`src/rtl/pipe_seg_if.sv`:
```
// pipe_seg_if: upstream beat, replay, flush and downstream handshake bundle for one pipeline segment.
interface pipe_seg_if #(
    parameter int PC_W   = 30,
    parameter int CTRL_W = 16,
    parameter int DATA_W = 64
);
    logic              in_valid;
    logic              in_ready;
    logic [PC_W-1:0]   in_pc;
    logic [CTRL_W-1:0] in_ctrl;
    logic [DATA_W-1:0] in_data;
    logic              replay_valid;
    logic [PC_W-1:0]   replay_pc;
    logic [CTRL_W-1:0] replay_ctrl;
    logic [DATA_W-1:0] replay_data;
    logic              flush;
    logic              out_valid;
    logic              out_ready;
    logic [PC_W-1:0]   out_pc;
    logic [CTRL_W-1:0] out_ctrl;
    logic [DATA_W-1:0] out_data;
    logic              out_replayed;
    modport master (
        output in_valid, in_pc, in_ctrl, in_data, replay_valid, replay_pc, replay_ctrl, replay_data,
               flush, out_ready,
        input  in_ready, out_valid, out_pc, out_ctrl, out_data, out_replayed
    );
    modport slave (
        input  in_valid, in_pc, in_ctrl, in_data, replay_valid, replay_pc, replay_ctrl, replay_data,
               flush, out_ready,
        output in_ready, out_valid, out_pc, out_ctrl, out_data, out_replayed
    );
endinterface

```
`src/rtl/pipe_seg_reg.sv`:
```
// pipe_seg_reg: pipeline segment register with 1-entry skid buffer, flush bubble and replay injection.
// Defining SEG_PERF_CNT_EN adds saturating stall/flush/replay counters.
module pipe_seg_reg #(
    parameter int PC_W          = 30,
    parameter int CTRL_W        = 16,
    parameter int DATA_W        = 64,
    parameter int ZERO_ON_FLUSH = 1
`ifdef SEG_PERF_CNT_EN
    , parameter int CNT_W       = 16
`endif
) (
    input logic       clk,
    input logic       rst,
    pipe_seg_if.slave seg
`ifdef SEG_PERF_CNT_EN
    , output logic [CNT_W-1:0] cnt_stall,
    output logic [CNT_W-1:0] cnt_flush,
    output logic [CNT_W-1:0] cnt_replay
`endif
);
    typedef enum logic [1:0] {EMPTY, ONE, FULL} state_t;
    state_t            state, nxt;
    logic              accept, consume, ld_in, ld_skid, ld_out_skid, drain;
    logic [PC_W-1:0]   skid_pc;
    logic [CTRL_W-1:0] skid_ctrl;
    logic [DATA_W-1:0] skid_data;

    assign seg.out_valid = state != EMPTY;
    assign seg.in_ready  = state != FULL;
    assign accept        = seg.in_valid & seg.in_ready;
    assign consume       = seg.out_valid & seg.out_ready;

    always_ff @(posedge clk or posedge rst)
        if (rst) state <= EMPTY;
        else     state <= nxt;

    always_comb begin
        nxt         = state;
        ld_in       = 1'b0;
        ld_skid     = 1'b0;
        ld_out_skid = 1'b0;
        drain       = 1'b0;
        if (seg.flush) nxt = EMPTY;
        else if (seg.replay_valid) nxt = ONE;
        else case (state)
            EMPTY: begin
                nxt   = accept ? ONE : EMPTY;
                ld_in = accept;
            end
            ONE: begin
                nxt     = (accept & !consume) ? FULL : ((!accept & consume) ? EMPTY : ONE);
                ld_in   = accept & consume;
                ld_skid = accept & !consume;
                drain   = !accept & consume;
            end
            FULL: begin
                nxt         = consume ? ONE : FULL;
                ld_out_skid = consume;
            end
            default: nxt = EMPTY;
        endcase
    end

    // Output regs move only on flush, replay, a load or a drain, so a stalled beat stays stable.
    always_ff @(posedge clk or posedge rst) begin
        if (rst) begin
            seg.out_pc       <= '0;
            seg.out_ctrl     <= '0;
            seg.out_data     <= '0;
            seg.out_replayed <= 1'b0;
        end else if (seg.flush) begin
            seg.out_ctrl     <= '0;
            seg.out_replayed <= 1'b0;
            if (ZERO_ON_FLUSH != 0) begin
                seg.out_pc   <= '0;
                seg.out_data <= '0;
            end
        end else if (seg.replay_valid) begin
            seg.out_pc       <= seg.replay_pc;
            seg.out_ctrl     <= seg.replay_ctrl;
            seg.out_data     <= seg.replay_data;
            seg.out_replayed <= 1'b1;
        end else if (ld_in | ld_out_skid) begin
            seg.out_pc       <= ld_in ? seg.in_pc : skid_pc;
            seg.out_ctrl     <= ld_in ? seg.in_ctrl : skid_ctrl;
            seg.out_data     <= ld_in ? seg.in_data : skid_data;
            seg.out_replayed <= 1'b0;
        end else if (drain) begin
            seg.out_ctrl     <= '0;
            seg.out_replayed <= 1'b0;
        end
    end

    always_ff @(posedge clk or posedge rst) begin
        if (rst) begin
            skid_pc   <= '0;
            skid_ctrl <= '0;
            skid_data <= '0;
        end else if (ld_skid & !seg.flush & !seg.replay_valid) begin
            skid_pc   <= seg.in_pc;
            skid_ctrl <= seg.in_ctrl;
            skid_data <= seg.in_data;
        end
    end

`ifdef SEG_PERF_CNT_EN
    function automatic logic [CNT_W-1:0] sat_inc(input logic [CNT_W-1:0] c, input logic en);
        return (en && !(&c)) ? c + 1'b1 : c;
    endfunction

    always_ff @(posedge clk or posedge rst) begin
        if (rst) begin
            cnt_stall  <= '0;
            cnt_flush  <= '0;
            cnt_replay <= '0;
        end else begin
            cnt_stall  <= sat_inc(cnt_stall, seg.out_valid & !seg.out_ready);
            cnt_flush  <= sat_inc(cnt_flush, seg.flush);
            cnt_replay <= sat_inc(cnt_replay, seg.replay_valid & !seg.flush);
        end
    end
`endif
endmodule

```
`src/flat_wrapper.sv`:
```
// flat-port wrapper written by rule: the top's interface ports become plain ports
module pipe_seg_reg_flat 
#(
    parameter int PC_W          = 30,
    parameter int CTRL_W        = 16,
    parameter int DATA_W        = 64,
    parameter int ZERO_ON_FLUSH = 1

)
  (clk, rst, seg_in_valid, seg_in_pc, seg_in_ctrl, seg_in_data, seg_replay_valid, seg_replay_pc, seg_replay_ctrl, seg_replay_data, seg_flush, seg_out_ready, seg_in_ready, seg_out_valid, seg_out_pc, seg_out_ctrl, seg_out_data, seg_out_replayed);
  pipe_seg_if #(.PC_W(PC_W), .CTRL_W(CTRL_W), .DATA_W(DATA_W)) seg_i ();
  input logic clk;
  input logic rst;
  input wire logic [$bits(seg_i.in_valid)-1:0] seg_in_valid;
  input wire logic [$bits(seg_i.in_pc)-1:0] seg_in_pc;
  input wire logic [$bits(seg_i.in_ctrl)-1:0] seg_in_ctrl;
  input wire logic [$bits(seg_i.in_data)-1:0] seg_in_data;
  input wire logic [$bits(seg_i.replay_valid)-1:0] seg_replay_valid;
  input wire logic [$bits(seg_i.replay_pc)-1:0] seg_replay_pc;
  input wire logic [$bits(seg_i.replay_ctrl)-1:0] seg_replay_ctrl;
  input wire logic [$bits(seg_i.replay_data)-1:0] seg_replay_data;
  input wire logic [$bits(seg_i.flush)-1:0] seg_flush;
  input wire logic [$bits(seg_i.out_ready)-1:0] seg_out_ready;
  output wire logic [$bits(seg_i.in_ready)-1:0] seg_in_ready;
  output wire logic [$bits(seg_i.out_valid)-1:0] seg_out_valid;
  output wire logic [$bits(seg_i.out_pc)-1:0] seg_out_pc;
  output wire logic [$bits(seg_i.out_ctrl)-1:0] seg_out_ctrl;
  output wire logic [$bits(seg_i.out_data)-1:0] seg_out_data;
  output wire logic [$bits(seg_i.out_replayed)-1:0] seg_out_replayed;
  assign seg_i.in_valid = seg_in_valid;
  assign seg_i.in_pc = seg_in_pc;
  assign seg_i.in_ctrl = seg_in_ctrl;
  assign seg_i.in_data = seg_in_data;
  assign seg_i.replay_valid = seg_replay_valid;
  assign seg_i.replay_pc = seg_replay_pc;
  assign seg_i.replay_ctrl = seg_replay_ctrl;
  assign seg_i.replay_data = seg_replay_data;
  assign seg_i.flush = seg_flush;
  assign seg_i.out_ready = seg_out_ready;
  assign seg_in_ready = seg_i.in_ready;
  assign seg_out_valid = seg_i.out_valid;
  assign seg_out_pc = seg_i.out_pc;
  assign seg_out_ctrl = seg_i.out_ctrl;
  assign seg_out_data = seg_i.out_data;
  assign seg_out_replayed = seg_i.out_replayed;
  pipe_seg_reg #(.PC_W(PC_W), .CTRL_W(CTRL_W), .DATA_W(DATA_W), .ZERO_ON_FLUSH(ZERO_ON_FLUSH)) u_core (.clk(clk), .rst(rst), .seg(seg_i));
endmodule
```
`config.mk`:
```
export PLATFORM = asap7
export DESIGN_NAME = pipe_seg_reg_flat
export DESIGN_NICKNAME = d
export VERILOG_FILES = /design/src/rtl/pipe_seg_if.sv /design/src/rtl/pipe_seg_reg.sv /design/src/flat_wrapper.sv
export SDC_FILE = /design/constraint.sdc
export NUM_CORES = 1
export LEC_CHECK = 0
export BUFFER_PORTS_ARGS = -buffer_cell BUFx2_ASAP7_75t_R
export CAP_MARGIN = 20
export CORE_MARGIN = 3
export CORE_UTILIZATION = 55
export CORNER = WC
export CTS_CLUSTER_SIZE = 14
export DETAILED_ROUTE_END_ITERATION = 10
export PLACE_DENSITY = 0.89
export SETUP_SLACK_MARGIN = 2.0
export SKIP_LAST_GASP = 1
export SLEW_MARGIN = 20
export SYNTH_ARGS = -nofsm -noshare
export SYNTH_HDL_FRONTEND = slang
export SYNTH_SLANG_ARGS = --single-unit
```
`constraint.sdc`:
```
# times in ps, capacitances in fF
create_clock -name clk -period 1320 [get_ports clk]
set_input_delay 132 -clock clk [delete_from_list [all_inputs] [get_ports clk]]
set_output_delay 132 -clock clk [all_outputs]
set_load 1 [all_outputs]
```
==> impl_results.md, run 1 <==
- Status: completed
- Clock share of power: 31.9%
- CTS Hold Bufs: 0
- Maximum fanout along the worst path: 64
- R2R cell count: 6
- CTS resizes: 0
- M2 Wirelength: 1450 um
- Commonest cells after routing, fill and taps aside: BUFx2, DFFASRHQNx1, TIEHIx1, NAND2x1, OA21x2
- Area growth, synth to finish: 19.0%
- Post-Route WL: 4930 um
- Clock skew: 10.2 ps
- Seq/Total Area, Yosys: 46.9%
- RePlAce Congestion: 0.579
- First drt pass iteration count: 4
- Num CTS Buffers: 29
- Hold Path Class: in2reg
- Int Power: 0.319 mW
- DR DRC count: 0
- DP Wirelength: 3470 um
- H-tree levels: 1
- Critical Path Start Type: register
- Critical path class: reg2reg
- Final #Nets: 1903
- Root Driver: BUFx4
- Minimum clock period: 739 ps
- Initial core utilization: 56.0%
- Static Leak: 1930 nW
- Final setup viols: 0
- CTS sink cnt: 223
- Slew @ Worst Pin: 242 ps
- RSZ-0062 raised after global routing: no
- Worst Setup SP: u_core.state[1]$_DFF_PP0_
- Total number of vias: 13700
- CP arrival: 847 ps
- Hold Path Depth: 2
- Relative slew slack: 24.5%
- CP max stage cell: BUFx5
- Busiest layer in global routing: M2
- Top-area cell type share of the netlist area: 46.9%
- Yosys reg bits: 223
- Synth unique cells: 24
- Vias in the first global route: 12300
- FF-to-FF End: u_core.seg.out_data[7]$_DFFE_PP0P_
- Fin crit share: 56.0%
- Clock slew at reported path FFs: 23 ps
- Hold path startpoint: seg_in_data[33]
- M4 usage in global routing: 6.51%
- Final Hold Vio Count: 0
- Hold EP: u_core.skid_data[33]$_DFFE_PP0P_
- Top cells by area, synth: DFFASRHQNx1, OA21x2, NAND2x1
- Cell taking the most area after synthesis: DFFASRHQNx1
- Io pins: 339
- Register-to-register setup slack: 581 ps
- GR Util All Layers: 9.71%
- Worst path required time: 1428 ps
- Clk Latency, worst-skew pair: 145 ps
- Power share of the sequential group: 41.5%
- GR Util M3: 16.7%
- M2 global-route usage: 19.6%
- Worst r2r src: u_core.state[1]$_DFF_PP0_
- Fmax: 1.35 GHz
- Logic pwr share: 26.6%
- GRT overflow: 0
- WL M4: 914 um
- Max Slew Vio Count: 0
- Yosys warns: 1
- Via-to-Cell Ratio: 7.46
- Iter 0 DRT Violations: 454
- Setup Fix Bufs, Post-CTS: 0
- Largest stage delay on the critical path: 133 ps
- Clock tree buffer depth: 3
- Core area: 321 um2
- Peak supply drop: 0.717 mV
- Mapped cell area: 180 um2
- Rows: 66
- Avg Cell Area, Syn: 0.143 um2
- # diodes: 0
- TritonCTS clock tree: done
- Die Y: 24.1 um
- Synth Instances: 1261
- M3 Routed Length: 2070 um
- WL/cell: 2.69 um
- Pwr Density: 2080 nW/um2
- Share of cells above drive strength 1: 37.4%
- Element type at the critical path end: register
- Final ANT Viol Nets: 0
- PortBufs: 338
- Sw frac: 28.0%
- Worst path cell trace: OA211x2, NAND2x2, BUFx5, OA21x2, AO22x1, AO32x1
- Setup TNS: 0 ps
- Power after layout: 0.445 mW
- First-pass GRT wire length: 7280 um
- Max_cap viols: 0
- Switching pwr: 0.125 mW
- DIE WIDTH: 24.1 um
- Most common cell after layout, fill and taps aside: BUFx2
- Largest net degree at the start of global routing: 114
- DIE AREA: 580 um2
registers in the layout, summed over array words and instances, names as in the netlist:
name	flops
u_core.seg.out_ctrl	16
u_core.seg.out_data	64
u_core.seg.out_pc	30
u_core.state	2
u_core.skid_ctrl	16
u_core.seg.out_replayed	1
u_core.skid_pc	30
u_core.skid_data	64
routing by layer:
layer	share of wire, %	vias up
M7	0	-
M6	0	0
M5	10	2
M4	19	259
M3	42	1211
M2	29	7326
M1	-	4862
final cells by class:
class | instances | area (um2)
Inverter | 134 | 5.95
Tap cell | 132 | 3.85
Tie cell | 223 | 9.75
Clock buffer | 53 | 7.86
Timing Repair Buffer | 367 | 29.6
Multi-Input combinational cell | 699 | 72.7
Sequential cell | 223 | 84.5
Fill cell | 1570 | 107
critical path: cells and delay by family, from the launching register on:
kind | cells | cell delay, ps
flip-flops | 1 | 124
buffers and inverters | 1 | 133
AO/OA/AOI/OAI | 4 | 259
AND/OR/NAND/NOR | 1 | 126
synthesized netlist by cell type:
cell type / instances
OA21x2: 205
BUFx12f: 2
OR3x1: 18
OAI21x1: 1
BUFx6f: 10
AO22x1: 93
NAND2x2: 1
DFFASRHQNx1: 223
AND3x1: 16
BUFx2: 124
OR4x1: 1
NAND2x1: 207
AOI21x1: 17
NOR2x1: 3
INVx1: 134
OR2x2: 1
AOI22x1: 16
TIEHIx1: 1
AO21x1: 20
OA22x2: 1
OA211x2: 4
BUFx3: 68
AO32x1: 94
AND2x2: 1
cells by family (layout without fill, tap and decap cells):
kind of cell / after synthesis / in the layout / share of synthesized area (%)
AND/OR/NAND/NOR: 248 / 248 / 12.1
flip-flops: 223 / 223 / 46.9
AO/OA/AOI/OAI: 451 / 451 / 28.3
buffers and inverters: 338 / 554 / 12.7
other: 1 / 223 / 0.0243
metrics by stage:
stage               instances  util, %  cell area [um2]  setup slack [ps]  hold slack [ps]
detailed placement       1770     63.4              204               519             84.1
floorplan                1483        -              190               108             80.3
CTS                      1823     65.8              212               616             15.2
finish                   1831     66.6              214               581             21.0
global route             1831     66.6              214               567             8.73
global placement         1767     63.2              203               523             83.3
power groups by stage:
stage	Sequential (mW)	Clock, mW	Combinational, mW
2_1_floorplan	0.187	0	0.0969
3_3_place_gp	0.187	0	0.114
3_5_place_dp	0.188	0	0.116
4_1_cts	0.185	0.143	0.116
5_1_grt	0.187	0.149	0.125
6_report	0.185	0.142	0.118
how the worst max path moves through the flow:
stage	end	cells past startpoint
finish	u_core.seg.out_data[7]$_DFFE_PP0P_	6
global route	u_core.seg.out_data[7]$_DFFE_PP0P_	6
CTS	u_core.seg.out_data[47]$_DFFE_PP0P_	6
detailed placement	u_core.seg.out_data[33]$_DFFE_PP0P_	8
global placement	u_core.seg.out_data[33]$_DFFE_PP0P_	8
floorplan	u_core.seg.out_ctrl[0]$_DFFE_PP0P_	1
Power figures use the tool's default switching activity.
==> run 2, diff against run 1 <==
CORE_UTILIZATION = 50   (was 55)
PLACE_DENSITY = 0.86   (was 0.89)
clock period = 665 ps   (was 1320 ps; I/O delays follow)
==> impl_results.md, run 2 (synthesis gave the netlist of run 1 again) <==
- Max_cap viols: 0
- Final Hold Vio Count: 0
- DP Wirelength: 3660 um
- Clock tree buffer depth: 3
- CTS sink cnt: 223
- Final instance area: 254 um2
- Register-to-register setup slack: 65 ps
- Num CTS Buffers: 28
- Clock slew at reported path FFs: 25 ps
- Via-to-Cell Ratio: 7.37
- Critical Path Start Type: register
- Clk Latency, worst-skew pair: 148 ps
- Setup Fix Bufs, Post-CTS: 0
- Root Driver: BUFx4
- WL/cell: 2.72 um
- GRT overflow: 0
- Status: completed
- Final ANT Viol Nets: 0
- Fin cells: 2377
- Setup WS post-layout: 64.6 ps
- Total number of vias: 17500
- First drt pass iteration count: 4
- PortBufs: 338
- CTS Hold Bufs: 370
- Commonest cells after routing, fill and taps aside: BUFx2, DFFASRHQNx1, TIEHIx1, NAND2x1, OA21x2
- Max Slew Vio Count: 0
- Minimum clock period: 600 ps
- Clock skew: 12.3 ps
- Fmax: 1.67 GHz
- Largest net degree at the start of global routing: 112
- Worst slack, placed: 88.0 ps
- Post-Route WL: 6460 um
- Share of cells above drive strength 1: 52.5%
- Top Registers: u_core.seg.out_data (64), u_core.skid_data (64)
- Final #Nets: 2443
- Core area: 352 um2
- DR DRC count: 0
- Most common cell after layout, fill and taps aside: BUFx2
- Iter 0 DRT Violations: 466
- Static Leak: 2460 nW
- Rows: 69
- First-pass GRT wire length: 8460 um
- WL M4: 1130 um
- GR Util All Layers: 10.5%
- Initial core utilization: 51.1%
- Hold Path Class: in2reg
- M2 Wirelength: 1680 um
- Relative slew slack: 24.0%
- Post-placement cell area: 205 um2
- DIE WIDTH: 25.0 um
- Vias in the first global route: 14700
- Inst Count DP: 1789
- H-tree levels: 1
- Pwr Density: 3820 nW/um2
- Die Y: 25.0 um
- Critical path class: reg2reg
- Maximum fanout along the worst path: 25
- Area growth, synth to finish: 41.1%
- Io pins: 339
- Slew @ Worst Pin: 243 ps
- TritonCTS clock tree: done
- CP arrival: 716 ps
- M3 Routed Length: 3150 um
- RePlAce Congestion: 0.573
- DIE AREA: 624 um2
- CTS resizes: 0
- Peak supply drop: 1.48 mV
- Element type at the critical path end: register
- Setup TNS: 0 ps
- Fin crit share: 90.3%
- Worst path required time: 781 ps
- RSZ-0062 raised after global routing: no
- # diodes: 0
- Final setup viols: 0
## run 2: layout make-up
class | count | area (um2)
inverter | 134 | 5.98
clock inverter | 5 | 0.379
fill | 1268 | 98.0
tie | 223 | 9.75
clock buffer | 47 | 8.21
sequential | 223 | 84.5
multi-input combinational | 699 | 72.7
tap | 138 | 4.02
timing repair buffer | 908 | 68.6
## run 2: through the flow
step	hold WS, ps	total power [mW]	utilization (%)
2_1_floorplan	59.3	0.561	-
3_3_place_gp	82.5	0.597	58.2
3_5_place_dp	84.2	0.602	58.2
4_1_cts	-28.3	0.938	68.3
5_1_grt	-0.384	0.995	72.2
6_report	7.39	0.971	72.2
## run 2: power breakdown
group,total [mW],switching (mW),internal (mW)
logic,0.291,0.125,0.164
registers,0.370,0.0392,0.330
clock network,0.311,0.121,0.190
total,0.971,0.285,0.684
## run 2: worst paths after layout
check                                              startpoint                             endpoint  cells past startpoint
max reg2reg                         u_core.state[1]$_DFF_PP0_  u_core.seg.out_data[44]$_DFFE_PP0P_                      6
min in group asynchronous                                 rst     u_core.skid_data[29]$_DFFE_PP0P_                      4
min                                         seg_replay_pc[22]    u_core.seg.out_pc[22]$_DFFE_PP0P_                      4
max                                 u_core.state[1]$_DFF_PP0_  u_core.seg.out_data[44]$_DFFE_PP0P_                      6
min reg2reg                u_core.seg.out_ctrl[0]$_DFFE_PP0P_   u_core.seg.out_ctrl[0]$_DFFE_PP0P_                      1
max in group asynchronous                                 rst     u_core.seg.out_pc[3]$_DFFE_PP0P_                      5
## run 2: worst max-delay path, stage by stage (launching register included)
cell	delay [ps]
DFFASRHQNx1	122
OA211x2	117
NAND2x2	84
BUFx3	96
OA21x2	56
AO22x1	35
AO32x1	43
## run 2: layer usage
metal  vias to the layer above  global-route usage (%)  share of wire [%]
M1                        5942                       -                  -
M2                        9028                    21.4                 26
M3                        2171                    21.2                 49
M4                         370                    4.78                 18
M5                          10                    4.21                7.7
M6                           0                       0              0.077
M7                           -                       0                  0
==> run 3, diff against run 2 <==
--- a/config.mk
+++ b/config.mk
@@ -13,4 +13,5 @@
 export CTS_CLUSTER_SIZE = 14
 export DETAILED_ROUTE_END_ITERATION = 10
+export GPL_ROUTABILITY_DRIVEN = 1
 export PLACE_DENSITY = 0.86
 export SETUP_SLACK_MARGIN = 2.0
==> constraint.sdc (replaced) <==
# times in ps, capacitances in fF
create_clock -name clk -period 665 [get_ports clk]
set_input_delay 99.75 -clock clk [delete_from_list [all_inputs] [get_ports clk]]
set_output_delay 99.75 -clock clk [all_outputs]
set_load 1 [all_outputs]
==> impl_results.md, run 3 (synthesis gave the netlist of run 1 again) <==
- Io pins: 339
- Iter 0 DRT Violations: 312
- Num CTS Buffers: 28
- DP Wirelength: 3620 um
- Max Slew Vio Count: 0
- Final setup viols: 0
- Minimum clock period: 598 ps
- Maximum fanout along the worst path: 46
- Most common cell after layout, fill and taps aside: BUFx2
- Static Leak: 2030 nW
- Status: completed
- Final #Nets: 2040
- Fill cell count: 1592
- PortBufs: 338
- Via-to-Cell Ratio: 7.33
- Final ANT Viol Nets: 0
- Critical Path Start Type: register
- CP arrival: 705 ps
- Largest stage delay on the critical path: 119 ps
- Pwr Density: 3920 nW/um2
- Clock slew at reported path FFs: 24 ps
- RePlAce Congestion: 0.573
- Slew @ Worst Pin: 236 ps
- Fmax: 1.67 GHz
- Peak supply drop: 1.14 mV
- Power after layout: 0.872 mW
- WL/cell: 2.65 um
- First-pass GRT wire length: 7700 um
- TritonCTS clock tree: done
- Fin util: 63.2%
- Largest net degree at the start of global routing: 112
- Hold WS: 11.2 ps
- Critical path class: reg2reg
- Final Hold Vio Count: 0
- Fin crit share: 89.9%
- Fin cells: 1970
- Setup Fix Bufs, Post-CTS: 0
- Area growth, synth to finish: 23.6%
- First drt pass iteration count: 4
- DR DRC count: 0
- Worst path cell trace: OA211x2, NAND2x2, BUFx6f, OA21x2, AO22x1, AO32x1
- Element type at the critical path end: register
- GRT overflow: 0
- Relative slew slack: 26.3%
- Setup TNS: 0 ps
- Clk Latency, worst-skew pair: 146 ps
- Core area: 352 um2
- DIE AREA: 624 um2
- Initial core utilization: 51.1%
- CTS resizes: 0
- RSZ-0062 raised after global routing: no
- Die Y: 25.0 um
- DIE WIDTH: 25.0 um
- H-tree levels: 1
- # diodes: 0
- Top Registers: u_core.seg.out_data (64), u_core.skid_data (64)
- Post-Route WL: 5220 um
- Worst path required time: 772 ps
- Clock skew: 12.1 ps
- Inst Count DP: 1784
- Commonest cells after routing, fill and taps aside: BUFx2, DFFASRHQNx1, TIEHIx1, NAND2x1, OA21x2
- CTS sink cnt: 223
- GR Util All Layers: 9.60%
- Hold Path Class: in2reg
- Rows: 69
- Root Driver: BUFx4
- CP max stage cell: DFFASRHQNx1
- Max_cap viols: 0
- Clock tree buffer depth: 3
- Register-to-register setup slack: 67 ps
- Total number of vias: 14400
- Vias in the first global route: 13200
- Share of cells above drive strength 1: 41.9%
-- run 3: cell count changes in the layout (fill, tap and decap cells not counted), sizes merged --
cell and delta:
BUF -402, INV -5
-- run 3: repair_timing --
action | 4_1_cts | 5_1_grt
hold buffers | 130 | 4
endpoints found under the setup margin | 0 | 0
hold endpoints to repair | 130 | 4
-- run 3: cell type report --
| cell class | count | area, um2 | area share (%) |
|---|---|---|---|
| tie | 223 | 9.75 | 4.38 |
| sequential | 223 | 84.5 | 38.0 |
| timing repair buffer | 505 | 38.7 | 17.4 |
| multi-input combinational | 699 | 72.7 | 32.6 |
| clock buffer | 48 | 6.98 | 3.14 |
| tap | 138 | 4.02 | 1.81 |
| inverter | 134 | 5.98 | 2.69 |
-- run 3: routing by layer --
layer / track usage (%) / vias up / wire length (um)
M7: 0 / - / 0
M4: 5.44 / 263 / 906
M5: 4.99 / 0 / 478
M1: - / 5132 / -
M6: 0 / 0 / 0
M2: 19.1 / 7708 / 1490
M3: 17.9 / 1341 / 2340
-- run 3: stage by stage --
step	cell area [um2]	worst slack [ps]
floorplan	190	39.2
global placement	205	87.5
detailed placement	205	86.1
CTS	221	80.1
global route	223	48.7
finish	223	67.4
-- run 3: power breakdown --
part	total (mW)	internal, mW	switching, mW
Sequential	0.367	0.330	0.0363
Combinational	0.246	0.139	0.106
Clock	0.259	0.152	0.108
Total	0.872	0.620	0.250
-- run 3: critical path, delay by kind of cell, from the launching register on --
kind,cells,cell delay (ps)
AO/OA/AOI/OAI,4,247
buffers and inverters,1,79
AND/OR/NAND/NOR,1,84
flip-flops,1,119
-- run 3: path summary, 6_finish.rpt --
check                                                 endpoint                               start  depth (start not counted)
max                        u_core.seg.out_data[20]$_DFFE_PP0P_           u_core.state[1]$_DFF_PP0_                          6
min                        u_core.seg.out_data[61]$_DFFE_PP0P_                 seg_replay_data[61]                          3
max reg2reg                u_core.seg.out_data[20]$_DFFE_PP0P_           u_core.state[1]$_DFF_PP0_                          6
min reg2reg                 u_core.seg.out_ctrl[5]$_DFFE_PP0P_  u_core.seg.out_ctrl[5]$_DFFE_PP0P_                          1
max in group asynchronous      u_core.skid_data[4]$_DFFE_PP0P_                                 rst                          4
min in group asynchronous     u_core.skid_data[24]$_DFFE_PP0P_                                 rst                          3
